--- src/rtl/alu_pkg.sv ---
// alu_pkg: shared types for the registered ALU pipeline (opcodes, FSM states,
// status-flag bundle).
package alu_pkg;

    typedef enum logic [2:0] {
        OP_ADD = 3'b000,
        OP_SUB = 3'b001,
        OP_AND = 3'b010,
        OP_OR  = 3'b011,
        OP_XOR = 3'b100,
        OP_SLL = 3'b101,
        OP_MUL = 3'b110,
        OP_SRA = 3'b111
    } op_e;

    typedef enum logic {
        S_IDLE = 1'b0,
        S_BUSY = 1'b1
    } state_e;

    typedef struct packed {
        logic z;
        logic n;
        logic c;
        logic v;
    } flags_t;

endpackage

--- src/rtl/alu_mul_iter.sv ---
// alu_mul_iter: iterative shift-add multiplier, one bit of b per cycle.
// start loads the operands; done pulses on the cycle the last bit is
// consumed, with prod_lo/prod_hi_nz valid combinationally in that cycle.
module alu_mul_iter #(
    parameter int WIDTH = 32
) (
    input  logic             clk,
    input  logic             rst_n,
    input  logic             start,
    input  logic [WIDTH-1:0] a,
    input  logic [WIDTH-1:0] b,
    output logic             done,
    output logic [WIDTH-1:0] prod_lo,
    output logic             prod_hi_nz
);

    localparam int CW = $clog2(WIDTH);

    logic             busy_q;
    logic [CW-1:0]    cnt_q;
    logic [WIDTH-1:0] mcand_q;
    logic [WIDTH-1:0] hi_q;
    logic [WIDTH-1:0] lo_q;

    logic [WIDTH:0]   sum;
    logic [WIDTH-1:0] hi_d;
    logic [WIDTH-1:0] lo_d;

    // {hi,lo} holds partial product in the upper half and the unconsumed
    // multiplier bits in the lower half; each step adds and shifts right.
    assign sum  = {1'b0, hi_q} + {1'b0, (lo_q[0] ? mcand_q : {WIDTH{1'b0}})};
    assign hi_d = sum[WIDTH:1];
    assign lo_d = {sum[0], lo_q[WIDTH-1:1]};

    assign done       = busy_q && (cnt_q == CW'(WIDTH - 1));
    assign prod_lo    = lo_d;
    assign prod_hi_nz = |hi_d;

    // Operand capture and per-cycle shift-add step; reset aborts any run.
    always_ff @(posedge clk or negedge rst_n) begin
        if (!rst_n) begin
            busy_q  <= 1'b0;
            cnt_q   <= '0;
            mcand_q <= '0;
            hi_q    <= '0;
            lo_q    <= '0;
        end else if (start) begin
            busy_q  <= 1'b1;
            cnt_q   <= '0;
            mcand_q <= a;
            hi_q    <= '0;
            lo_q    <= b;
        end else if (busy_q) begin
            hi_q  <= hi_d;
            lo_q  <= lo_d;
            cnt_q <= cnt_q + CW'(1);
            if (done) begin
                busy_q <= 1'b0;
            end
        end
    end

endmodule

--- src/rtl/alu_pipe.sv ---
// alu_pipe: registered ALU with valid/ready on both sides.
// Optional multiplier enabled by defining ALU_PIPE_MUL_EN; without it,
// opcode 110 completes in one cycle with result 0 and illegal=1.
module alu_pipe
    import alu_pkg::*;
#(
    parameter int WIDTH = 32
) (
    input  logic             clk,
    input  logic             rst_n,
    input  logic             in_valid,
    output logic             in_ready,
    input  logic [WIDTH-1:0] a,
    input  logic [WIDTH-1:0] b,
    input  logic [2:0]       opcode,
    output logic             out_valid,
    input  logic             out_ready,
    output logic [WIDTH-1:0] result,
    output logic             flag_z,
    output logic             flag_n,
    output logic             flag_c,
    output logic             flag_v,
    output logic             illegal
);

    localparam int SHW = $clog2(WIDTH);

    op_e              op;
    logic             accept;
    logic             load_alu;

    logic             out_valid_q;
    logic [WIDTH-1:0] result_q;
    flags_t           flags_q;
    logic             illegal_q;

    logic [WIDTH:0]   add_w;
    logic [WIDTH:0]   sub_w;
    logic [SHW-1:0]   shamt;
    logic [WIDTH-1:0] alu_res;
    flags_t           alu_flags;
    logic             alu_ill;

    logic             mul_done;
    logic [WIDTH-1:0] mul_lo;
    logic             mul_hi_nz;
    flags_t           mul_flags;

    assign op     = op_e'(opcode);
    assign accept = in_valid && in_ready;
    assign shamt  = b[SHW-1:0];
    assign add_w  = {1'b0, a} + {1'b0, b};
    assign sub_w  = {1'b0, a} - {1'b0, b};

    // Single-cycle datapath: result plus carry/overflow, z/n from result.
    always_comb begin
        alu_res   = '0;
        alu_flags = '0;
        alu_ill   = 1'b0;
        case (op)
            OP_ADD: begin
                alu_res     = add_w[WIDTH-1:0];
                alu_flags.c = add_w[WIDTH];
                alu_flags.v = (a[WIDTH-1] == b[WIDTH-1]) && (alu_res[WIDTH-1] != a[WIDTH-1]);
            end
            OP_SUB: begin
                alu_res     = sub_w[WIDTH-1:0];
                alu_flags.c = ~sub_w[WIDTH];
                alu_flags.v = (a[WIDTH-1] != b[WIDTH-1]) && (alu_res[WIDTH-1] != a[WIDTH-1]);
            end
            OP_AND: alu_res = a & b;
            OP_OR:  alu_res = a | b;
            OP_XOR: alu_res = a ^ b;
            OP_SLL: alu_res = a << shamt;
            OP_SRA: alu_res = $signed(a) >>> shamt;
            OP_MUL: begin
`ifndef ALU_PIPE_MUL_EN
                alu_ill = 1'b1;
`endif
                alu_res = '0;
            end
            default: alu_res = '0;
        endcase
        alu_flags.z = (alu_res == '0);
        alu_flags.n = alu_res[WIDTH-1];
    end

`ifdef ALU_PIPE_MUL_EN
    state_e state_q, state_d;
    logic   mul_start;

    assign mul_start = accept && (op == OP_MUL);
    assign load_alu  = accept && (op != OP_MUL);
    assign in_ready  = (state_q == S_IDLE) && (!out_valid_q || out_ready);

    // FSM state register.
    always_ff @(posedge clk or negedge rst_n) begin
        if (!rst_n) state_q <= S_IDLE;
        else        state_q <= state_d;
    end

    // Next state: MUL parks in BUSY until the multiplier finishes.
    always_comb begin
        state_d = state_q;
        case (state_q)
            S_IDLE:  if (mul_start) state_d = S_BUSY;
            S_BUSY:  if (mul_done)  state_d = S_IDLE;
            default: state_d = S_IDLE;
        endcase
    end

    alu_mul_iter #(.WIDTH(WIDTH)) u_mul (
        .clk        (clk),
        .rst_n      (rst_n),
        .start      (mul_start),
        .a          (a),
        .b          (b),
        .done       (mul_done),
        .prod_lo    (mul_lo),
        .prod_hi_nz (mul_hi_nz)
    );
`else
    assign load_alu  = accept;
    assign in_ready  = !out_valid_q || out_ready;
    assign mul_done  = 1'b0;
    assign mul_lo    = '0;
    assign mul_hi_nz = 1'b0;
`endif

    // Multiplier completion flags; v is never set for MUL.
    always_comb begin
        mul_flags   = '0;
        mul_flags.z = (mul_lo == '0);
        mul_flags.n = mul_lo[WIDTH-1];
        mul_flags.c = mul_hi_nz;
    end

    // Output register: load on accept or MUL completion, else drain on ready.
    always_ff @(posedge clk or negedge rst_n) begin
        if (!rst_n) begin
            out_valid_q <= 1'b0;
            result_q    <= '0;
            flags_q     <= '0;
            illegal_q   <= 1'b0;
        end else if (load_alu) begin
            out_valid_q <= 1'b1;
            result_q    <= alu_res;
            flags_q     <= alu_flags;
            illegal_q   <= alu_ill;
        end else if (mul_done) begin
            out_valid_q <= 1'b1;
            result_q    <= mul_lo;
            flags_q     <= mul_flags;
            illegal_q   <= 1'b0;
        end else if (out_ready) begin
            out_valid_q <= 1'b0;
        end
    end

    assign out_valid = out_valid_q;
    assign result    = result_q;
    assign flag_z    = flags_q.z;
    assign flag_n    = flags_q.n;
    assign flag_c    = flags_q.c;
    assign flag_v    = flags_q.v;
    assign illegal   = illegal_q;

endmodule

--- config.mk ---
export PLATFORM = ihp-sg13g2
export DESIGN_NAME = alu_pipe
export DESIGN_NICKNAME = d
export VERILOG_FILES = /design/src/rtl/alu_pkg.sv /design/src/rtl/alu_mul_iter.sv /design/src/rtl/alu_pipe.sv
export SDC_FILE = /design/constraint.sdc
export NUM_CORES = 1
export LEC_CHECK = 0
export ABC_AREA = 1
export BUFFER_PORTS_ARGS = -buffer_cell sg13g2_buf_2
export CAP_MARGIN = 10
export CORE_ASPECT_RATIO = 1.5
export CORE_UTILIZATION = 54
export DETAILED_ROUTE_END_ITERATION = 6
export GPL_TIMING_DRIVEN = 0
export PLACE_DENSITY_LB_ADDON = 0.2
export SYNTH_ARGS = -nofsm -noshare
export SYNTH_HDL_FRONTEND = slang
export SYNTH_SLANG_ARGS = --single-unit
export TNS_END_PERCENT = 5
--- constraint.sdc ---
create_clock -name clk -period 4.3 [get_ports clk]
set_input_delay 1.29 -clock clk [delete_from_list [all_inputs] [get_ports clk]]
set_output_delay 1.29 -clock clk [all_outputs]
set_load 0.01 [all_outputs]
==> results.rst, run 1 <==
.. list-table::
   :header-rows: 1

   * - Metric
     - Value
   * - Status
     - finished with violations
   * - Violated checks
     - negative setup slack
   * - Top routing layer in use
     - Metal5
   * - CTS root buffer
     - buf_8
   * - Switching Fraction
     - 37.8%
   * - Sequential-to-total area share from yosys stat
     - 11.9%
   * - Hold Violations, Final
     - 0
   * - Design Power
     - 1.69 mW
   * - Synthesis-stage register bit count
     - 37
   * - Critical-path maximum fanout
     - 8
   * - Synthesis Warnings
     - 1
   * - Leakage power total
     - 668 nW
   * - Average via count per standard cell
     - 6.81
   * - Timing-limited maximum frequency
     - 0.225 GHz
   * - Endpoint required time on the critical path
     - 4.35 ns
   * - Clock tree from TritonCTS
     - done
   * - Area of the core
     - 27800 µm²
   * - Final worst setup slack
     - -0.135 ns
   * - DP HPWL
     - 43600 µm
   * - Vias in the first global route
     - 11.4k
   * - Cell with the biggest individual delay on the critical path
     - a21oi_1
   * - Routed length on Metal3
     - 19500 µm
   * - Count of hold buffers inserted by post-cts repair
     - 0
   * - Class of the most critical hold timing path
     - reg -> reg
   * - Pin count of the biggest net entering global routing
     - 9
   * - RSZ-0062 raised after global routing
     - true
   * - Slew Limit Fails
     - 0
   * - Switching power summed over all nets
     - 639 µW
   * - Syn_area_per_cell
     - 9.69 µm²
   * - Type of origin of the critical path
     - input port
   * - Minimum clock period
     - 4.43 ns
   * - Peak VDD IR
     - 2.42 mV
   * - Total Nets Final
     - 1934
   * - Drt wl/cell
     - 29.1 µm
   * - Logic gate share of total power
     - 51.7%
   * - Count of mapped cells out of synthesis
     - 1569
   * - Seq pwr share
     - 33.7%
   * - Max-slew headroom at the worst pin
     - 79.3%
   * - Pins over their fanout limit
     - 0
   * - Hold Path Depth
     - 2
   * - Worst Max-Slew Pin Slew
     - 0.519 ns
   * - Final setup violating endpoints
     - 2
   * - Detailed Routing Iterations Pass 1
     - 5
   * - Antenna diode count
     - 0
   * - Routed Antenna Nets
     - 0
   * - Levels on crit path
     - 36
   * - Synthesized netlist net count
     - 1640
   * - Total clock buffers created by CTS
     - 9
   * - Clock latency on the worst-skew pair
     - 0.17 ns
   * - Layout overhead on the synthesized area
     - 23.1%
   * - Clock tree buffer depth
     - 2
   * - Internal Power
     - 1.05 mW
   * - Clock-pin transition on the worst setup and hold timing paths
     - 0.02 ns
   * - Final non-filler cell area
     - 18700 µm²
   * - Crit path max-delay family
     - simple AND/OR/NAND/NOR gates
   * - Critical path buffer and inverter count
     - 6
   * - Count of routing violations after the opening detailed-route iteration
     - 1543
   * - Detailed-route wire length
     - 54200 µm
   * - Share of power burned in the clock network
     - 14.7%
   * - Number of I/O port buffers
     - 82
   * - Global-route wire length before repair
     - 78600 µm
   * - Placer congestion estimate
     - 0.649
   * - Number of antenna violations at the first check in global routing
     - 0
   * - Count of distinct cell types in the synthesized netlist
     - 35
   * - Critical Path Most Common Cell
     - nand2_2
   * - Clock Skew
     - 0.00276 ns
   * - Tap cells
     - 0
   * - Die Outline Area
     - 41400 µm²
   * - Reported max-cap violation count
     - 0
   * - Post-route DRC
     - 0
   * - Chip Width
     - 172 µm
   * - Detailed-routing wirelength on Metal2
     - 23300 µm
   * - Die outline height
     - 241 µm
   * - Gr ovfl total
     - 0
   * - Largest incremental delay on the critical path
     - 0.15 ns
   * - Count of clock tree sinks
     - 37
   * - Standard-cell rows
     - 54
   * - Internal reg-to-reg setup slack
     - 1.34 ns
   * - Mapped Area
     - 15200 µm²
   * - Starting utilization of the core area
     - 54.6%
   * - Setup CP Type
     - in -> reg
   * - Crit path DAT
     - 4.49 ns
   * - Overall track demand over capacity in global routing
     - 16.9%
   * - H-Tree Depth
     - 3
   * - Fraction of layout instances using a drive strength above 1
     - 17.8%
   * - Placed cell area
     - 16600 µm²
   * - Pwr Density
     - 90.2 nW/µm²
   * - Metal4 Routed Length
     - 11300 µm
   * - Final worst path period share
     - 103%
   * - Depth of the worst register-to-register path
     - 30
   * - CP Capture Type
     - flop
   * - Number of vias in the routed layout
     - 12.7k
   * - IO Count
     - 110
power groups by stage:
stage	combinational [mW]	sequential, mW	clock (mW)
after global routing	0.937	0.573	0.268
after global placement	0.689	0.569	0
after CTS	0.785	0.569	0.253
after detailed placement	0.719	0.572	0
after floorplan	0.449	0.580	0
final	0.873	0.568	0.248
placed cells by master (no fill, tap or decap), types with 37 or more instances in the layout:
master	count
inv_1	183
nor2_1	168
a21oi_1	190
nand3_1	116
o21ai_1	134
nand2_2	74
buf_1	231
buf_2	95
buf_8	42
dfrbpq_1	37
nand2_1	260
layer usage:
| metal | up-vias | track usage (%) |
|---|---|---|
| Metal4 | 35 | 6.57 |
| Metal1 | 5769 | - |
| Metal2 | 5732 | 42.0 |
| Metal3 | 1157 | 21.4 |
| Metal5 | - | 0 |
through the flow:
stage | instances | setup slack [ns] | utilization (%) | hold slack (ns) | TNS (ns)
finish | 1864 | -0.135 | 67.3 | 0.295 | -0.181
global route | 1864 | -0.304 | 67.3 | 0.317 | -1.12
CTS | 1844 | 0.0100 | 64.2 | 0.297 | 0
detailed placement | 1736 | -0.972 | 59.5 | 0.289 | -1.12
global placement | 1651 | -0.386 | 57.3 | 0.278 | -0.386
floorplan | 1569 | 0.535 | - | 0.292 | 0
worst min-delay path: stages, from the launching register on:
cell and delay [ns]:
dfrbpq_1 0.17, inv_1 0.03, a22oi_1 0.05
area by class of cell:
cell class,instances,area (µm²)
Sequential cell,37,1810
Buffer,105,1320
Clock inverter,3,16.3
Inverter,193,1080
Multi-Input combinational cell,1233,11600
Clock buffer,9,212
Timing Repair Buffer,284,2710
Fill cell,1605,9100
flip-flops by register name (all words and copies together), names as in the netlist:
signal     cells
result        32
flag_c         1
flag_v         1
flag_z         1
illegal        1
out_valid      1
cell usage after synthesis:
master	n	area, µm²
buf_8	14	330
nand4_1	13	142
nand2b_1	37	336
nor2b_1	16	145
a22oi_1	22	239
dfrbpq_1	37	1810
buf_16	1	45.4
nand3b_1	3	38.1
a221oi_1	13	189
nand2_2	56	610
inv_2	6	43.5
buf_4	12	174
xnor2_1	19	276
inv_1	186	1010
nor2_2	13	142
a21o_1	24	305
buf_2	9	81.6
a21oi_2	1	14.5
nand2_1	278	2020
or3_1	1	12.7
nand3_1	116	1050
inv_4	1	10.9
and2_1	9	81.6
mux2_2	1	20.0
nand2b_2	1	14.5
a21oi_1	222	2010
nor2_1	181	1310
nor4_1	8	87.1
mux2_1	33	599
nor3_1	23	209
nor2b_2	1	12.7
buf_1	70	508
o21ai_1	134	1220
and3_1	7	88.9
xor2_1	1	14.5
path summary, 6_finish.rpt:
| kind | from | to |
|---|---|---|
| worst min-delay path | flag_c | flag_c |
| worst max register to register | out_valid | flag_z |
| worst min register to register | flag_c | flag_c |
| min in group asynchronous | rst_n | result[7] |
| max in group asynchronous | rst_n | result[10] |
| worst max-delay path | b[0] | flag_z |
timing repair:
item                       CTS  global route
gates resized for setup     81           107
pin swaps                   26            47
setup buffers               98            28
setup endpoints to repair    1            10
kinds of logic (layout without fill, tap and decap cells):
logic type      count (synthesis)  count (layout)  share of synthesized area, %
simple gates                  763             763                          41.4
compound gates                416             416                          26.2
buf+inv                       299             594                          14.5
flops                          37              37                          11.9
mux                            34              34                          4.07
xor+xnor                       20              20                          1.91
No activity file was read; power rests on OpenSTA's default activity.
==> run 2: changes to the inputs <==
Settings changed: CTS_BUF_LIST set to sg13g2_buf_16, SLEW_MARGIN set to 25.
==> run 2 against run 1 <==
Net effect:
- the flow still finishes with violations (negative setup slack)
- utilization grew 1.3 points
- global-route usage is essentially flat
- sequential cell count is the same
- design area grew 2.0%
- combinational power grew 0.8%
- count of clock-buffer cells in the layout is the same
- largest cell class unchanged
==> results.rst, run 2 (synthesis results as in run 1) <==
.. list-table::
   :header-rows: 1

   * - Metric
     - Value
   * - FILL cells
     - 1574
   * - Final worst path period share
     - 103%
   * - Final worst setup slack
     - -0.117 ns
   * - Number of vias in the routed layout
     - 12.9k
   * - Count of clock tree sinks
     - 37
   * - Total clock buffers created by CTS
     - 9
   * - RSZ-0062 raised after global routing
     - true
   * - Critical-path maximum fanout
     - 8
   * - Design Power
     - 1.87 mW
   * - Standard-cell rows
     - 54
   * - Leakage power total
     - 659 nW
   * - Clock latency on the worst-skew pair
     - 0.16 ns
   * - Chip Width
     - 172 µm
   * - Placed cell area
     - 16600 µm²
   * - Largest incremental delay on the critical path
     - 0.20 ns
   * - Clock-pin transition on the worst setup and hold timing paths
     - 0.02 ns
   * - Final non-filler cell area
     - 19100 µm²
   * - Routed Antenna Nets
     - 0
   * - Setup CP Type
     - in -> reg
   * - Flip-flop count of the largest register after layout
     - 32
   * - Reported max-cap violation count
     - 0
   * - Number of antenna violations at the first check in global routing
     - 0
   * - Layout overhead on the synthesized area
     - 25.6%
   * - Placer congestion estimate
     - 0.649
   * - Hold Violations, Final
     - 0
   * - Gr ovfl total
     - 0
   * - Peak VDD IR
     - 2.80 mV
   * - DP HPWL
     - 43600 µm
   * - Detailed Routing Iterations Pass 1
     - 5
   * - Most used cells in the layout excluding fill and tap cells
     - nand2_1 (266), buf_1 (243), a21oi_1 (193)
   * - Slew Limit Fails
     - 0
   * - Type of origin of the critical path
     - input port
   * - Violated checks
     - negative setup slack
   * - Crit path DAT
     - 4.46 ns
   * - Class of the most critical hold timing path
     - reg -> reg
   * - Worst Max-Slew Pin Slew
     - 0.510 ns
   * - Drt wl/cell
     - 29.0 µm
   * - Final Util
     - 68.6%
   * - IO Count
     - 110
   * - Most frequent standard cell in the layout excluding fill and tap cells
     - nand2_1
   * - Area of the core
     - 27800 µm²
   * - Number of I/O port buffers
     - 82
   * - Global-route wire length before repair
     - 78500 µm
   * - Final setup violating endpoints
     - 2
   * - H-Tree Depth
     - 3
   * - Post-route DRC
     - 0
   * - Cell with the biggest individual delay on the critical path
     - o21ai_1
   * - Tap cells
     - 0
   * - Post-Place Cells
     - 1736
   * - Starting utilization of the core area
     - 54.6%
   * - Pins over their fanout limit
     - 0
   * - Minimum setup slack after placement
     - -0.972 ns
   * - Pin count of the biggest net entering global routing
     - 9
   * - Non-filler instance count after layout
     - 1876
   * - Vias in the first global route
     - 11.4k
   * - Clock Skew
     - 0.00222 ns
   * - Timing-limited maximum frequency
     - 0.226 GHz
   * - Die Outline Area
     - 41400 µm²
   * - CTS root buffer
     - buf_16
   * - Count of hold buffers inserted by post-cts repair
     - 0
   * - Pwr Density
     - 98.2 nW/µm²
   * - Max-slew headroom at the worst pin
     - 79.6%
   * - Endpoint required time on the critical path
     - 4.34 ns
   * - Total Nets Final
     - 1946
   * - Clock tree from TritonCTS
     - done
   * - Minimum clock period
     - 4.42 ns
   * - Detailed-route wire length
     - 54400 µm
   * - Status
     - finished with violations
   * - Count of routing violations after the opening detailed-route iteration
     - 1599
   * - CP Capture Type
     - flop
   * - Overall track demand over capacity in global routing
     - 16.8%
   * - Die outline height
     - 241 µm
   * - Average via count per standard cell
     - 6.86
   * - Antenna diode count
     - 0
   * - Clock tree buffer depth
     - 2
   * - Critical Path Most Common Cell
     - buf_1
   * - Fraction of layout instances using a drive strength above 1
     - 17.0%
run 2: changes by cell type in the layout (fill, tap and decap cells not counted), sizes merged:
cell,previous run,this run
buf,398,410
run 2: cell type report:
type	instances	area (µm²)	area share, %
multi-input cells	1233	11500	60.2
repair buffers	297	2910	15.3
flip-flops and latches	37	1810	9.49
plain buffers	104	1340	7.01
inverters	193	1100	5.77
clock buffers	9	408	2.14
clock inverters	3	16.3	0.0855
run 2: power breakdown:
| part | total, mW | internal, mW | switching [mW] |
|---|---|---|---|
| combinational | 0.880 | 0.354 | 0.525 |
| clock | 0.426 | 0.306 | 0.120 |
| sequential | 0.569 | 0.546 | 0.0229 |
run 2: stage by stage:
step,hold WS [ns],TNS [ns]
2_1_floorplan,0.292,0
3_3_place_gp,0.278,-0.386
3_5_place_dp,0.289,-1.12
4_1_cts,0.296,0
5_1_grt,0.316,-0.653
6_report,0.294,-0.144
run 2: what timing repair did:
item | CTS | global route
gates resized for setup | 93 | 92
endpoints found under the setup margin | 1 | 10
pin swaps | 34 | 36
setup buffers | 95 | 41
run 2: routing by layer:
layer / GRT usage [%] / routed length (µm) / vias up
Metal3: 21.2 / 19600 / 1264
Metal2: 41.8 / 22900 / 5753
Metal4: 6.88 / 11700 / 54
Metal5: 0 / 258 / -
Metal1: - / - / 5796
run 2: worst paths after layout:
check,slack (ns),to,cells past startpoint,startpoint
max,-0.12,result[5],38,b[0]
min,0.29,flag_c,2,flag_c
max reg2reg,1.45,flag_z,30,out_valid
min reg2reg,0.29,flag_c,2,flag_c
max in group asynchronous,2.26,result[10],4,rst_n
min in group asynchronous,1.47,result[7],2,rst_n
run 2: critical path, delay by kind of cell:
kind                   cells  cell delay, ns
AO/OA/AOI/OAI              3            0.45
multiplexers               1            0.09
AND/OR/NAND/NOR            6            0.52
buffers and inverters     28            2.11
==> run 3: changes to the inputs <==
Settings changed: ABC_AREA 1 to unset, ABC_CLOCK_PERIOD_IN_PS set to 4300, CELL_PAD_IN_SITES_DETAIL_PLACEMENT set to 0, CELL_PAD_IN_SITES_GLOBAL_PLACEMENT set to 1, CORE_UTILIZATION 54 to 49.
==> run 3 against run 2 <==
Net effect:
- the flow now finishes without violations
- count of clock-buffer cells in the layout did not move
- sequential share of layout area fell by 1.3 points
- non-clock buffer count rose by 62
- via count rose by 16%
- largest cell class unchanged
==> results.rst, run 3 <==
.. list-table::
   :header-rows: 1

   * - Metric
     - Value
   * - IO Count
     - 110
   * - Critical Path Most Common Cell
     - buf_4
   * - Proportion of netlist area held by the largest area contributor
     - 9.66%
   * - Mapped Area
     - 19700 µm²
   * - Fraction of the mapped netlist area in compound gates
     - 24.3%
   * - Ranking of synthesized cells by instance count
     - o21ai_1 (188), nand2_1 (165), buf_1 (157)
   * - Combinational family with the most area after synthesis
     - simple AND/OR/NAND/NOR gates
   * - Max-slew headroom at the worst pin
     - 81.7%
   * - Die outline height
     - 281 µm
   * - Footprint of the multi-input gates
     - 15400 µm²
   * - Clock tree buffer depth
     - 2
   * - Most frequent standard cell in the layout excluding fill and tap cells
     - buf_1
   * - Count of clock tree sinks
     - 37
   * - DP HPWL
     - 64300 µm
   * - Class of the most critical hold timing path
     - reg -> reg
   * - Worst reg2reg path startpoint
     - out_valid
   * - Cell with the biggest individual delay on the critical path
     - mux4_1
   * - Critical-path maximum fanout
     - 8
   * - Pwr Density
     - 93.8 nW/µm²
   * - Simple-gate share of the synthesized area
     - 30.3%
   * - Placed cell area
     - 21200 µm²
   * - Crit path DAT
     - 4.29 ns
   * - Hold slack
     - 0.284 ns
   * - Destination of the worst register-to-register timing path
     - flag_z
   * - Hold Violations, Final
     - 0
   * - Sequential-to-total area share from yosys stat
     - 9.19%
   * - Crit path max-delay family
     - buffers and inverters
   * - Chip Width
     - 199 µm
   * - Pins over their fanout limit
     - 0
   * - Setup CP Type
     - in -> reg
   * - CTS root buffer
     - buf_16
   * - Clock tree from TritonCTS
     - done
   * - Placer congestion estimate
     - 0.649
   * - H-Tree Depth
     - 3
   * - Leakage power total
     - 1170 nW
   * - Syn_area_per_cell
     - 11.6 µm²
   * - Standard-cell rows
     - 64
   * - Gr ovfl total
     - 0
   * - Drt wl/cell
     - 39.3 µm
   * - Clock latency on the worst-skew pair
     - 0.16 ns
   * - TNS Setup
     - 0 ns
   * - Clock Skew
     - 0.00107 ns
   * - Detailed-route wire length
     - 75700 µm
   * - Non-filler instance count after layout
     - 1923
   * - Vias in the first global route
     - 13.6k
   * - Register cell area after layout
     - 1810 µm²
   * - Final setup violating endpoints
     - 0
   * - Timing-limited maximum frequency
     - 0.235 GHz
   * - Number of vias in the routed layout
     - 14.9k
   * - Slew Limit Fails
     - 0
   * - Endpoint required time on the critical path
     - 4.33 ns
   * - Fraction of layout instances using a drive strength above 1
     - 12.1%
   * - Cell-by-cell trace of the critical path
     - buf_8 > buf_4 > buf_4 > buf_4 > buf_8 > buf_4 > buf_4 > buf_2 > buf_8 > buf_2 > buf_4 > mux4_1 > mux2_1 > mux2_1 > nand2_1 > nand3_1 > a221oi_1 > buf_2 > nor2b_1 > nand4_1 > nor4_2 > nand4_1 > o21ai_1
   * - Type of origin of the critical path
     - input port
   * - Final worst path period share
     - 99.1%
   * - Number of I/O port buffers
     - 49
   * - Synthesized netlist net count
     - 1765
   * - Peak VDD IR
     - 2.08 mV
   * - CP Capture Type
     - flop
   * - Synthesis Warnings
     - 1
   * - Overall track demand over capacity in global routing
     - 17.8%
   * - Hold Path Depth
     - 2
   * - FILL cells
     - 2433
   * - Clock-pin transition on the worst setup and hold timing paths
     - 0.02 ns
   * - Tap cells
     - 0
   * - Most used cells in the layout excluding fill and tap cells
     - buf_1 (270), o21ai_1 (188), nand2_1 (163)
   * - Number of antenna violations at the first check in global routing
     - 0
   * - Cells taking the most area after synthesis
     - mux2_1 (9.7%), mux4_1 (9.3%), dfrbpq_1 (9.2%)
   * - Synthesis-stage register bit count
     - 37
   * - Average via count per standard cell
     - 7.76
   * - Launch point of the worst hold path
     - result[29]
   * - Critical path buffer and inverter count
     - 12
   * - Count of hold buffers inserted by post-cts repair
     - 0
   * - Post-Place Cells
     - 1881
   * - Global-route wire length before repair
     - 109000 µm
   * - Largest incremental delay on the critical path
     - 0.26 ns
   * - Launch point of the worst path
     - b[0]
   * - Total clock buffers created by CTS
     - 9
   * - Internal reg-to-reg setup slack
     - 1.96 ns
   * - Antenna diode count
     - 0
   * - Depth of the worst register-to-register path
     - 15
   * - Count of distinct cell types in the synthesized netlist
     - 38
   * - Minimum clock period
     - 4.26 ns
   * - Worst Max-Slew Pin Slew
     - 0.458 ns
   * - Minimum setup slack after placement
     - -1.23 ns
   * - Area share of xor/xnor cells in the synthesized design
     - 4.19%
   * - Mux contribution to synthesized area
     - 18.9%
   * - Count of mapped cells out of synthesis
     - 1694
   * - Flip-flop count of the largest register after layout
     - 32
   * - Layout overhead on the synthesized area
     - 12.7%
   * - Status
     - finished, final reports clean
   * - Die Outline Area
     - 55800 µm²
   * - Most common flop cell mapped by yosys
     - dfrbpq_1
   * - Pin count of the biggest net entering global routing
     - 9
   * - Final non-filler cell area
     - 22200 µm²
   * - Reported max-cap violation count
     - 0
   * - Count of routing violations after the opening detailed-route iteration
     - 1743
   * - Post-synth top area cell
     - mux2_1
   * - Total Nets Final
     - 1993
   * - Starting utilization of the core area
     - 50.0%
   * - Routed Antenna Nets
     - 0
   * - Most common cell in the synthesized netlist
     - o21ai_1
   * - Detailed Routing Iterations Pass 1
     - 5
   * - Area of the core
     - 39500 µm²
   * - Post-route DRC
     - 0
   * - Hold worst-path end
     - result[29]
   * - Final worst setup slack
     - 0.0406 ns
-- run 3: changes by cell type in the layout (fill, tap and decap cells not counted), moves of 41 or more --
| cell | before | now |
|---|---|---|
| nand3_1 | 116 | 52 |
| nand2_1 | 266 | 163 |
| mux4_1 | 0 | 48 |
| a21oi_1 | 193 | 126 |
| a221oi_1 | 13 | 57 |
| inv_1 | 182 | 56 |
| o21ai_1 | 134 | 188 |
| a22oi_1 | 22 | 63 |
| nand2_2 | 68 | 2 |
| mux2_1 | 33 | 102 |
-- run 3: final cells by class --
type	count	area share, %
plain buffers	244	10.2
clock buffers	9	1.84
clock inverters	3	0.0734
inverters	57	1.44
multi-input cells	1354	69.3
flip-flops and latches	37	8.15
repair buffers	219	8.97
-- run 3: worst max-delay path by stage --
stage	end	slack, ns	cells after the start
CTS	flag_z	0.01	23
global route	flag_z	-0.005	19
global placement	flag_z	-0.56	16
floorplan	flag_z	0.63	17
detailed placement	flag_z	-1.23	22
finish	flag_z	0.04	23
-- run 3: power by group --
group	internal, mW	total [mW]	switching [mW]
Combinational	0.450	1.09	0.644
Clock	0.305	0.422	0.116
Sequential	0.550	0.572	0.0218
Total	1.30	2.09	0.781
-- run 3: cell families (layout without fill, tap and decap cells) --
family | after synthesis | after routing
AND/OR/NAND/NOR | 675 | 675
XOR/XNOR | 57 | 57
buffers and inverters | 303 | 532
AO/OA/AOI/OAI | 469 | 469
multiplexers | 153 | 153
flip-flops | 37 | 37
-- run 3: through the flow --
| step | total power, mW | utilization, % |
|---|---|---|
| detailed placement | 1.60 | 53.6 |
| CTS | 2.05 | 55.6 |
| global route | 2.18 | 56.3 |
| global placement | 1.55 | 51.1 |
| floorplan | 1.24 | - |
| finish | 2.09 | 56.3 |
-- run 3: what timing repair did --
item                       4_1_cts  5_1_grt
setup buffers                   18       14
pin swaps                       11       21
setup endpoints to repair       12        5
gates resized for setup         54       42
-- run 3: metal layers --
layer   wire (µm)  vias to the layer above  part of all wire, %  GRT usage [%]
Metal2      31200                     6925                   41           43.1
Metal1          -                     6565                    -              -
Metal5        745                        -                 0.98          0.246
Metal4      16600                       66                   22           8.60
Metal3      27100                     1374                   36           22.3
-- run 3: worst min-delay path, delay by kind of cell (launching register included) --
kind / cells / cell delay, ns
AOI/OAI and AO/OA: 1 / 0.04
DFF: 1 / 0.17
and+or+nand+nor: 1 / 0.04
